--- src/rtl/fbcpu_mem_loader_pkg.sv ---
// Shared definitions for the FBCPU program memory / boot loader slice:
// default widths, opcode constants shared with the core, and loader state encodings.
package fbcpu_mem_loader_pkg;

    localparam int DEF_ADDRESS_WIDTH = 6;
    localparam int DEF_DATA_WIDTH    = 10;

    // Opcode field values as decoded by the core; kept here so both sides agree.
    localparam logic [3:0] OP_LOAD  = 4'h0;
    localparam logic [3:0] OP_STORE = 4'h1;
    localparam logic [3:0] OP_ADD   = 4'h2;
    localparam logic [3:0] OP_SUB   = 4'h3;
    localparam logic [3:0] OP_JUMP  = 4'h4;
    localparam logic [3:0] OP_JZ    = 4'h5;
    localparam logic [3:0] OP_HALT  = 4'hF;

    typedef enum logic [1:0] {
        ST_IDLE = 2'd0,
        ST_LOAD = 2'd1,
        ST_RUN  = 2'd2
    } loader_state_t;

endpackage

--- src/rtl/fbcpu_ram.sv ---
// Synchronous read-first RAM with a registered read port (cleared on reset) and one write port.
// The read address is kept separate so the core's MAR is always what drives MDROut.
module fbcpu_ram
    import fbcpu_mem_loader_pkg::*;
#(
    parameter int ADDRESS_WIDTH = DEF_ADDRESS_WIDTH,
    parameter int DATA_WIDTH    = DEF_DATA_WIDTH
) (
    input  logic                     clk,
    input  logic                     rst,
    input  logic [ADDRESS_WIDTH-1:0] i_raddr,
    input  logic [ADDRESS_WIDTH-1:0] i_waddr,
    input  logic [DATA_WIDTH-1:0]    i_wdata,
    input  logic                     i_we,
    output logic [DATA_WIDTH-1:0]    o_rdata
);

    localparam int DEPTH = 2 ** ADDRESS_WIDTH;

    logic [DATA_WIDTH-1:0] r_mem [DEPTH];
    logic [DATA_WIDTH-1:0] r_rdata;

    // Contents survive reset; only the read register is cleared.
    always_ff @(posedge clk) begin
        if (i_we) begin
            r_mem[i_waddr] <= i_wdata;
        end
    end

    always_ff @(posedge clk or posedge rst) begin
        if (rst) begin
            r_rdata <= '0;
        end else begin
            r_rdata <= r_mem[i_raddr];
        end
    end

    assign o_rdata = r_rdata;

endmodule

--- src/rtl/fbcpu_mem_loader.sv ---
// FBCPU program memory and boot loader: streams an image into RAM while holding the core in reset.
// Optional output port enabled by defining FBCPU_OUTPORT_EN.
module fbcpu_mem_loader
    import fbcpu_mem_loader_pkg::*;
#(
    parameter int ADDRESS_WIDTH = DEF_ADDRESS_WIDTH,
    parameter int DATA_WIDTH    = DEF_DATA_WIDTH
`ifdef FBCPU_OUTPORT_EN
    ,
    parameter int OUT_ADDR      = 63
`endif
) (
    input  logic                     clk,
    input  logic                     rst,
    input  logic                     load_start,
    input  logic                     run_start,
    input  logic                     load_valid,
    input  logic [DATA_WIDTH-1:0]    load_data,
    input  logic                     load_last,
    output logic                     load_ready,
    output logic                     cpu_rst,
    output logic [ADDRESS_WIDTH:0]   loaded_words,
    input  logic [ADDRESS_WIDTH-1:0] MAR,
    input  logic [DATA_WIDTH-1:0]    MDRIn,
    input  logic                     RAMWr,
    output logic [DATA_WIDTH-1:0]    MDROut,
    output logic [DATA_WIDTH-1:0]    out_port,
    output logic                     out_strobe
);

    localparam int DEPTH = 2 ** ADDRESS_WIDTH;
    localparam logic [ADDRESS_WIDTH-1:0] LAST_ADDR = ADDRESS_WIDTH'(DEPTH - 1);

    loader_state_t r_state;
    loader_state_t w_nextState;

    logic [ADDRESS_WIDTH-1:0] r_addr;
    logic [ADDRESS_WIDTH:0]   r_loadedWords;
    logic                     w_accept;
    logic                     w_lastBeat;
    logic                     w_startLoad;
    logic                     w_coreWrite;
    logic                     w_ramWe;
    logic [ADDRESS_WIDTH-1:0] w_ramWaddr;
    logic [DATA_WIDTH-1:0]    w_ramWdata;

    assign w_accept    = (r_state == ST_LOAD) && load_valid;
    assign w_lastBeat  = load_last || (r_addr == LAST_ADDR);
    assign w_startLoad = load_start && ((r_state == ST_IDLE) || (r_state == ST_RUN));
    assign w_coreWrite = (r_state == ST_RUN) && RAMWr;

    always_ff @(posedge clk or posedge rst) begin
        if (rst) begin
            r_state <= ST_IDLE;
        end else begin
            r_state <= w_nextState;
        end
    end

    always_comb begin
        w_nextState = r_state;
        case (r_state)
            ST_IDLE: begin
                if (load_start) begin
                    w_nextState = ST_LOAD;
                end else if (run_start) begin
                    w_nextState = ST_RUN;
                end
            end
            ST_LOAD: begin
                if (w_accept && w_lastBeat) begin
                    w_nextState = ST_RUN;
                end
            end
            ST_RUN: begin
                if (load_start) begin
                    w_nextState = ST_LOAD;
                end
            end
            default: w_nextState = ST_IDLE;
        endcase
    end

    // The address saturates at the top word; the image always ends there anyway.
    always_ff @(posedge clk or posedge rst) begin
        if (rst) begin
            r_addr        <= '0;
            r_loadedWords <= '0;
        end else if (w_startLoad) begin
            r_addr        <= '0;
            r_loadedWords <= '0;
        end else if (w_accept) begin
            if (r_addr != LAST_ADDR) begin
                r_addr <= r_addr + ADDRESS_WIDTH'(1);
            end
            r_loadedWords <= r_loadedWords + (ADDRESS_WIDTH + 1)'(1);
        end
    end

    assign load_ready   = (r_state == ST_LOAD);
    assign cpu_rst      = (r_state != ST_RUN);
    assign loaded_words = r_loadedWords;

    assign w_ramWe    = w_accept || w_coreWrite;
    assign w_ramWaddr = (r_state == ST_LOAD) ? r_addr    : MAR;
    assign w_ramWdata = (r_state == ST_LOAD) ? load_data : MDRIn;

    fbcpu_ram #(
        .ADDRESS_WIDTH(ADDRESS_WIDTH),
        .DATA_WIDTH   (DATA_WIDTH)
    ) u_ram (
        .clk    (clk),
        .rst    (rst),
        .i_raddr(MAR),
        .i_waddr(w_ramWaddr),
        .i_wdata(w_ramWdata),
        .i_we   (w_ramWe),
        .o_rdata(MDROut)
    );

`ifdef FBCPU_OUTPORT_EN
    logic [DATA_WIDTH-1:0] r_outPort;
    logic                  r_outStrobe;
    logic                  w_outHit;

    assign w_outHit = w_coreWrite && (MAR == ADDRESS_WIDTH'(OUT_ADDR));

    always_ff @(posedge clk or posedge rst) begin
        if (rst) begin
            r_outPort   <= '0;
            r_outStrobe <= 1'b0;
        end else begin
            r_outStrobe <= w_outHit;
            if (w_outHit) begin
                r_outPort <= MDRIn;
            end
        end
    end

    assign out_port   = r_outPort;
    assign out_strobe = r_outStrobe;
`else
    assign out_port   = '0;
    assign out_strobe = 1'b0;
`endif

endmodule

--- config.mk ---
export PLATFORM = asap7
export DESIGN_NAME = fbcpu_mem_loader
export DESIGN_NICKNAME = d
export VERILOG_FILES = /design/src/rtl/fbcpu_mem_loader_pkg.sv /design/src/rtl/fbcpu_ram.sv /design/src/rtl/fbcpu_mem_loader.sv
export SDC_FILE = /design/constraint.sdc
export NUM_CORES = 1
export LEC_CHECK = 0
export ABC_AREA = 1
export ABC_CLOCK_PERIOD_IN_PS = 260
export BUFFER_PORTS_ARGS = -buffer_cell BUFx2_ASAP7_75t_R
export CAP_MARGIN = 10
export CORE_MARGIN = 1.5
export CORE_UTILIZATION = 53
export CORNER = BC
export DETAILED_ROUTE_END_ITERATION = 6
export PLACE_DENSITY = 0.7
export SLEW_MARGIN = 20
export SYNTH_ARGS = -nofsm -noshare
export SYNTH_HDL_FRONTEND = slang
export SYNTH_SLANG_ARGS = --single-unit
--- constraint.sdc ---
# times in ps, capacitances in fF
create_clock -name clk -period 260 [get_ports clk]
set_clock_uncertainty 10 [all_clocks]
set_input_delay 52 -clock clk [delete_from_list [all_inputs] [get_ports clk]]
set_output_delay 52 -clock clk [all_outputs]
set_load 5 [all_outputs]
==> impl_metrics.tcl, run 1 <==
set metrics [dict create \
    critical_path.startpoint "r_state[0]$_DFFE_PP0P_" \
    antenna_cells 0 \
    ys_seq_area_share_pct 38.3 \
    ir_worst_vdd_v 0.00948 \
    post-synth-top-count-cell "OAI21x1" \
    required_ps 305 \
    globalRouteOverflowTotal 0 \
    dr_wl_m4_mm 1.47 \
    synth_cells 3807 \
    firstDrtPassIters 4 \
    fin_area_sq_um 596 \
    cts_root_buffer "BUFx8" \
    pre_cts_ws_ps -11.3 \
    coreArea_sq_um 956 \
    wirelength_mm 12.7 \
    r2r_cells 13 \
    holdPathStages 4 \
    ys_top_cells_by_count "OAI21x1, DFFHQNx1, AO21x1" \
    p_per_area_mw_per_mm2 31300 \
    yosysTopAreaCell "DFFHQNx1" \
    io_pins 63 \
    synth_comb_area_leader "compound AO/OA/AOI/OAI gates" \
    synth-simple-area-share_pct 14.2 \
    cts_sinks 665 \
    ys.flop_type "DFFHQNx1" \
    drt_iter0_markers 606 \
    yosysWarnings 1 \
    ys_types 29 \
    wl_m3_mm 6.22 \
    numCtsBuffers 36 \
    slew_headroom_pct 51.3 \
    hold_viol 0 \
    cp.arrival_ps 323 \
    dieArea_sq_mm 0.00116 \
    start_util_pct 53.5 \
    wl_per_cell_microns 2.83 \
    final_nets 4206 \
    max_freq_ghz 3.59 \
    vias 36600 \
    tns_ps -3759 \
    cp-end-kind "register" \
    yosys-top-cells-area "DFFHQNx1, OAI21x1, AO21x1" \
    maxCapViolations 0 \
    cts_tree "built" \
    grt_setup_unrepaired "true" \
    fp.dieW_microns 34.1 \
    grtUsageTotal_pct 12.2 \
    io_buffers 51 \
    grt_max_degree 41 \
    synth-compound-area-share_pct 39.8 \
    avgSynthCellArea_sq_um 0.134 \
    hp-start "load_data[3]" \
    yosysTopAreaCellShare_pct 36.5 \
    ys_ff_latch 665 \
    yosys.area_share.xor_xnor_pct 0 \
    tightest_slew_ps 156 \
    synth_async_sr_flop_share_pct 3.76 \
    gp_congestion 0.608 \
    p_leak_nw 386 \
    drc 0 \
    fin_crit_sh_pct 107 \
    area_delta_synth_final_pct 16.5 \
    hold_path_class "input pin to register" \
    grt_pass1_wl_mm 17.9 \
    finalCriticalPeriod_ps 279 \
    viasPerCell 8.15 \
    first_global_vias 30800 \
    final_core_util_pct 62.4 \
    slew_violations 0 \
    timing.rr.start "r_state[0]$_DFFE_PP0P_" \
    start_kind "register" \
    rows 114 \
    outcome "complete, but fails checks" \
    synthesis.area_sq_um 511 \
    setup_ws_ps -18.6 \
    die_y_microns 34.1 \
    m2Wirelength_mm 4.84 \
    cts_buffer_depth 3 \
    ant_nets 0 \
    drive_gt1_share_pct 20.5 \
    worst-setup-path-type "register to register" \
    finalSetupViolations 538 \
    dpl.hpwl_mm 8.17 \
    clk_pin_slew_ps 18 \
    htree_levels 2 \
    synthAdderAreaFrac_pct 0 \
    critPathMaxFanout 12 \
    violations "setup timing" \
    power.total_w 0.0187 \
    place_area_sq_um 537 \
    worstSkewPairLatency_ps 74 \
]
==> routing by layer <==
metal | global-route usage, % | up-vias
M5 | 1.29 | 6
M4 | 2.30 | 120
M6 | 0 | 2
M2 | 31.2 | 20600
M3 | 24.4 | 2252
M1 | - | 13600
M7 | 0 | -
==> registers in the layout, summed over array words and instances, names as in the netlist <==
register / flops
u_ram.r_mem: 640
u_ram.o_rdata: 10
loaded_words: 7
r_addr: 6
r_state: 2
==> path summary, 6_finish.rpt <==
path | endpoint | slack (ps)
worst max-delay path | u_ram.r_mem[43][6]$_DFFE_PP_ | -19
worst min register to register | u_ram.r_mem[56][8]$_DFFE_PP_ | 35
worst min-delay path | u_ram.r_mem[49][3]$_DFFE_PP_ | 6
min in group asynchronous | u_ram.o_rdata[6]$_DFF_PP0_ | 17
max in group asynchronous | r_addr[2]$_DFFE_PP0P_ | 168
worst max register to register | u_ram.r_mem[43][6]$_DFFE_PP_ | -19
==> power by group <==
group          switching, W  internal [W]
logic               0.00465       0.00343
clock network       0.00139       0.00152
registers          0.000945       0.00674
==> cell families after synthesis <==
group,count (synthesis)
flip-flops,665
buffers and inverters,558
other,2
AND/OR/NAND/NOR,782
AO/OA/AOI/OAI,1800
==> placed cells by master (no fill, tap or decap), types with 2 or more instances in the layout <==
cell            n
NOR2x2         10
DFFHQNx1      640
BUFx24          5
BUFx4           9
INVx4           2
INVx1         178
AOI211x1      147
NAND2x1       162
AND2x6          2
BUFx8          10
BUFx12f        76
BUFx4f         19
NAND2x2       133
BUFx6f        229
TIEHIx1        25
NOR2x1        496
OA21x2          6
BUFx3         229
AO21x1        513
AND2x2          4
BUFx16f        32
AOI21x1        55
TIELOx1        11
AND3x1          6
INVx2           7
DFFASRHQNx1    25
AND3x4          5
INVx3           5
OAI21x1      1078
BUFx12          4
BUFx2          68
==> final cells by class <==
| type | instances | area, sq um |
|---|---|---|
| Inverter | 188 | 8.43 |
| Tap cell | 286 | 8.34 |
| Tie cell | 36 | 1.57 |
| Timing Repair Buffer | 624 | 82.4 |
| Fill cell | 4796 | 360 |
| Multi-Input combinational cell | 2622 | 285 |
| Clock buffer | 58 | 14.3 |
| Sequential cell | 665 | 196 |
| Clock inverter | 5 | 0.408 |
==> worst max-delay path, cell delays in order (launching register included) <==
cell and delay (ps):
DFFASRHQNx1 53, INVx4 12, BUFx6f 14, NAND2x2 12, NAND2x2 11, OAI21x1 15
NAND2x2 15, BUFx3 16, NOR2x2 13, BUFx6f 17, BUFx6f 18, BUFx12f 13
AO21x1 19, OAI21x1 6
==> metrics by stage <==
stage               hold slack, ps  instances
floorplan                     34.1       3841
global placement              34.8       4173
finish                        5.69       4484
detailed placement            35.1       4173
CTS                           1.29       4338
global route                  3.05       4484
==> what timing repair did <==
action                                  CTS  global route
resized for setup                       144           268
setup buffers                            40           103
pin swaps                                62           190
endpoints found under the hold margin    13             0
endpoints found under the setup margin  593           641
hold buffers                             11             0
gates cloned                             51            47
(Power assumes the default switching activity.)
==> run 2, diff against run 1 <==
ABC_AREA = not set   (was 1)
==> run 2 against run 1 <==
Against the previous run: the run still ends with setup timing unresolved; largest power group is now registers; critical path type unchanged; worst hold slack better by 3.2 ps; utilization is 5.1 points lower; non-clock buffer count is 312 lower.
==> impl_metrics.tcl, run 2 <==
set metrics [dict create \
    yosysTopAreaCellShare_pct 40.5 \
    rows 108 \
    drc 0 \
    critPathMaxFanout 19 \
    worstSkewPairLatency_ps 74 \
    crit_family "buffers and inverters" \
    violations "setup timing" \
    drive_gt1_share_pct 39.2 \
    grt_pass1_wl_mm 15.9 \
    required_ps 317 \
    synth_cells 3562 \
    cts_sinks 665 \
    synth-simple-area-share_pct 24.2 \
    m3_usage_pct 24.8 \
    synth-compound-area-share_pct 23.8 \
    finalCriticalPeriod_ps 265 \
    synthAdderAreaFrac_pct 0 \
    final_core_util_pct 57.3 \
    vias 31900 \
    wl_per_cell_microns 2.79 \
    post-synth-top-count-cell "NAND2x1" \
    yosys-top-cells-area "DFFHQNx1, NAND2x1, OA21x2" \
    tightest_slew_ps 219 \
    cpMaxStageDelayCell "DFFASRHQNx1" \
    setup_ws_ps -5.10 \
    ir_worst_vdd_v 0.0103 \
    coreArea_sq_um 858 \
    synth_comb_area_leader "simple AND/OR/NAND/NOR gates" \
    antenna_cells 0 \
    most-common-layout-cells "NAND2x1, OA21x2, DFFHQNx1" \
    slowest_delay_ps 48 \
    fp.dieW_microns 32.5 \
    globalRouteOverflowTotal 0 \
    grtUsagem4_pct 2.07 \
    largest_reg_flops 640 \
    cp_cell_sequence "BUFx3, OR3x1, OA21x2, BUFx3, OR5x1, BUFx6f, BUFx3, OA21x2" \
    avgSynthCellArea_sq_um 0.129 \
    yosysTopAreaCell "DFFHQNx1" \
    ys_ff_latch 665 \
    die_y_microns 32.5 \
    ys_seq_area_share_pct 42.5 \
    place_area_sq_um 472 \
    first_global_vias 28000 \
    yosysWarnings 1 \
    dp.cells 3793 \
    clk_pin_slew_ps 14 \
    grtUsagem2_pct 27.1 \
    cts_buffer_depth 3 \
    io_buffers 51 \
    viasPerCell 8.22 \
    drt_iter0_markers 823 \
    p_leak_nw 346 \
    start_kind "register" \
    numCtsBuffers 36 \
    dpl.hpwl_mm 7.19 \
    finalSetupViolations 69 \
    htree_levels 2 \
    cts_root_buffer "BUFx8" \
    grtUsageTotal_pct 11.6 \
    busiest_layer "M2" \
    cts_tree "built" \
    pre_cts_ws_ps -19.7 \
    io_pins 63 \
    p_per_area_mw_per_mm2 31500 \
    fin_crit_sh_pct 102 \
    final_nets 3624 \
    cp-end-kind "register" \
    wirelength_mm 10.9 \
    dieArea_sq_mm 0.00106 \
    maxCapViolations 0 \
    finalNonFillerCells 3885 \
    ant_nets 0 \
    hold_viol 0 \
    fin_area_sq_um 492 \
    yosys.area_share.xor_xnor_pct 0.139 \
    slew_violations 0 \
    grt_setup_unrepaired "true" \
    ys.flop_type "DFFHQNx1" \
    path_common_cell "BUFx3" \
    n_fill_cell 4308 \
    final_common_cell "NAND2x1" \
    tns_ps -102 \
    ys_top_cells_by_count "NAND2x1, OA21x2, DFFHQNx1" \
    synth_async_sr_flop_share_pct 3.76 \
    slew_headroom_pct 31.7 \
    synthesis.area_sq_um 461 \
    grt_max_degree 51 \
    area_delta_synth_final_pct 6.64 \
    crit_buf_inv 4 \
    top_register "u_ram.r_mem" \
    start_util_pct 53.7 \
    gp_congestion 0.593 \
    ys_types 36 \
    worst-setup-path-type "register to register" \
    outcome "complete, but fails checks" \
    firstDrtPassIters 4 \
    hold_path_class "input pin to register" \
    max_freq_ghz 3.77 \
    cp.arrival_ps 322 \
]
[run 2: tightest hold or removal path: stages]
cell    delay (ps)
BUFx2           11
AO21x2          22
OA21x2          18
[run 2: final timing paths]
check	start	endpoint	slack [ps]	cells after the start
setup / recovery	r_state[0]$_DFFE_PP0P_	u_ram.r_mem[41][4]$_DFFE_PP_	-5	8
hold / removal	MDRIn[3]	u_ram.r_mem[62][3]$_DFFE_PP_	9	3
setup reg to reg	r_state[0]$_DFFE_PP0P_	u_ram.r_mem[41][4]$_DFFE_PP_	-5	8
hold reg to reg	u_ram.r_mem[33][6]$_DFFE_PP_	u_ram.r_mem[33][6]$_DFFE_PP_	34	2
max in group asynchronous	rst	u_ram.o_rdata[4]$_DFF_PP0_	178	2
min in group asynchronous	rst	loaded_words[6]$_DFFE_PP0P_	18	2
[run 2: logic make-up (layout without fill, tap and decap cells)]
family                    after synthesis  after routing
and+or+nand+nor                      1227           1228
AOI/OAI and AO/OA                    1010           1010
other                                   2             36
buffers and inverters                 654            671
xor gates and xnor gates                4              4
DFF                                   665            665
[run 2: stage by stage]
step | power [W] | hold WS (ps)
2_1_floorplan | 0.0119 | 33.3
3_3_place_gp | 0.0126 | 34.1
3_5_place_dp | 0.0126 | 34.8
4_1_cts | 0.0154 | 3.57
5_1_grt | 0.0159 | 2.47
6_report | 0.0155 | 8.93
[run 2: repair_timing]
item	4_1_cts	5_1_grt
hold endpoints to repair	3	0
gates resized for setup	5	52
pin swaps	4	17
hold buffers	3	0
setup buffers	7	2
gates cloned	3	17
endpoints found under the setup margin	349	256
[run 2: layer usage]
metal | part of all wire [%] | routed length, microns
M6 | 0.046 | 5
M4 | 10 | 1130
M7 | 0.083 | 9
M3 | 51 | 5510
M2 | 36 | 3950
M5 | 2.4 | 256
[run 2: power by group]
group	leakage [nW]	total, W	internal (W)	switching (W)
registers	86.1	0.00742	0.00634	0.00108
logic	246	0.00522	0.00286	0.00236
clock network	13.9	0.00285	0.00149	0.00136
total	346	0.0155	0.0107	0.00480
[run 2: layout make-up]
cell class	count	area [sq um]	share of cell area, %
clock buffers	54	13.8	2.81
clock inverters	7	0.539	0.110
inverters	298	13.3	2.70
multi-input cells	2242	224	45.5
flip-flops and latches	665	196	39.9
well taps	271	7.90	1.61
tie cells	36	1.57	0.320
repair buffers	312	34.7	7.06
==> run 3, diff against run 2 <==
CORE_MARGIN = 1   (was 1.5)
TNS_END_PERCENT = 100   (was not set)
==> run 3 against run 2 <==
Against the previous run: the flow still finishes with violations (setup timing); wire length grew 0.45%; critical endpoint is now u_ram.r_mem[13][0]$_DFFE_PP_; die area is 6.1% lower; highest routed layer is now M6; largest cell class unchanged; critical path type unchanged; via count up 0.24%.
==> impl_metrics.tcl, run 3 (synthesized netlist as in run 2, its figures left out) <==
set metrics [dict create \
    timing.rr.start "r_state[0]$_DFFE_PP0P_" \
    die_y_microns 31.5 \
    drive_gt1_share_pct 39.2 \
    antenna_cells 0 \
    finalSetupViolations 102 \
    vias 32000 \
    p_leak_nw 351 \
    io_pins 63 \
    pre_cts_ws_ps -19.5 \
    dieArea_sq_um 992 \
    violations "setup timing" \
    numCtsBuffers 36 \
    outcome "complete, but fails checks" \
    max_freq_ghz 3.75 \
    finalCriticalPeriod_ps 267 \
    whs_endpoint "u_ram.r_mem[18][3]$_DFFE_PP_" \
    grt_pass1_wl_mm 15.5 \
    required_ps 310 \
    power.total_w 0.0157 \
    clk_pin_slew_ps 18 \
    final_nets 3636 \
    fp.dieW_microns 31.5 \
    io_buffers 51 \
    rows 108 \
    path_common_cell "BUFx6f" \
    slew_headroom_pct 57.3 \
    ant_nets 0 \
    fin_area_sq_um 495 \
    r2r_cells 9 \
    final_core_util_pct 57.7 \
    cts_sinks 665 \
    cp-end-kind "register" \
    largest_reg_flops 640 \
    tns_ps -233 \
    htree_levels 2 \
    area_delta_synth_final_pct 7.33 \
    slew_violations 0 \
    start_util_pct 53.7 \
    coreArea_sq_um 858 \
    p_per_area_mw_per_mm2 31700 \
    slowest_delay_ps 54 \
    globalRouteOverflowTotal 0 \
    viasPerCell 8.21 \
    place_area_sq_um 471 \
    ir_worst_vdd_v 0.00861 \
    grtUsageTotal_pct 12.2 \
    hold_path_class "input pin to register" \
    hp-start "MDRIn[3]" \
    worst-setup-path-type "register to register" \
    setup_ws_ps -6.88 \
    reg2reg_slack_ps -7 \
    drt_iter0_markers 952 \
    top_register "u_ram.r_mem" \
    cpMaxStageDelayCell "DFFASRHQNx1" \
    cp_cell_sequence "INVx3, NAND2x2, BUFx6f, OA21x2, BUFx6f, OR5x1, BUFx6f, NAND2x1, OA21x2" \
    firstDrtPassIters 5 \
    final_common_cell "NAND2x1" \
    n_fill_cell 4291 \
    cts_root_buffer "BUFx8" \
    holdPathStages 3 \
    grt_max_degree 57 \
    cts_buffer_depth 3 \
    maxCapViolations 0 \
    fin_crit_sh_pct 103 \
    wirelength_mm 10.9 \
    tightest_slew_ps 137 \
    drc 0 \
    grt_setup_unrepaired "true" \
    critPathMaxFanout 20 \
    wl_per_cell_microns 2.80 \
    start_kind "register" \
    worstSkewPairLatency_ps 74 \
    dpl.hpwl_mm 6.98 \
    most-common-layout-cells "NAND2x1, OA21x2, DFFHQNx1" \
    first_global_vias 27800 \
    cp.arrival_ps 317 \
    r2r-end "u_ram.r_mem[13][0]$_DFFE_PP_" \
    cts_tree "built" \
    hold_viol 0 \
    gp_congestion 0.584 \
]
## run 3: cell count changes in the layout (fill, tap and decap cells not counted), moves of 2 or more
cell     previous run  this run
NAND2x1           979       986
NAND2x2            32        25
BUFx2              63        65
BUFx3             117       114
BUFx24              1         5
BUFx6f            131       143
INVx4               2         0
## run 3: worst max path at each step
stage                     cells after the start                           end                   start
after floorplan                               9  u_ram.r_mem[30][2]$_DFFE_PP_  r_state[0]$_DFFE_PP0P_
after global placement                        8    u_ram.o_rdata[9]$_DFF_PP0_                  MAR[0]
after detailed placement                      8    u_ram.o_rdata[8]$_DFF_PP0_                  MAR[1]
after CTS                                     5                    load_ready  r_state[0]$_DFFE_PP0P_
after global routing                          8  u_ram.r_mem[40][5]$_DFFE_PP_  r_state[0]$_DFFE_PP0P_
final                                         9  u_ram.r_mem[13][0]$_DFFE_PP_  r_state[0]$_DFFE_PP0P_
## run 3: timing repair
action | 4_1_cts | 5_1_grt
pin swaps | 2 | 15
cloned | 0 | 39
setup buffers | 1 | 12
hold buffers | 6 | 0
gates resized for setup | 5 | 71
endpoints found under the hold margin | 9 | 0
setup endpoints to repair | 17 | 386
## run 3: critical path: cells and delay by family (launching register included)
kind | cells | cell delay [ps]
AND/OR/NAND/NOR | 3 | 63
AO/OA/AOI/OAI | 2 | 39
flip-flops | 1 | 54
buffers and inverters | 4 | 66
## run 3: power by group
group	switching (W)	leakage [nW]	internal [W]	total (W)
clock	0.00139	15.4	0.00165	0.00304
sequential	0.00108	86.1	0.00634	0.00743
combinational	0.00238	250	0.00285	0.00522
## run 3: routing by layer
layer	wire (microns)	GRT usage [%]
M4	1160	2.10
M5	261	2.06
M7	0	0
M3	5550	26.0
M6	2	0
M2	3930	28.7
## run 3: through the flow
stage          std cells  hold WS, ps
2_1_floorplan       3596         33.3
3_3_place_gp        3780         34.3
3_5_place_dp        3780         34.2
4_1_cts             3851         1.15
5_1_grt             3900         1.63
6_report            3900         4.04
## run 3: cell type report
cell class	count	area, sq um	share of cell area [%]
Tie cell	36	1.57	0.318
Tap cell	271	7.90	1.60
Sequential cell	665	196	39.6
Multi-Input combinational cell	2244	224	45.2
Clock inverter	6	0.714	0.144
Clock buffer	58	15.2	3.08
Inverter	298	13.3	2.68
Timing Repair Buffer	322	36.4	7.35
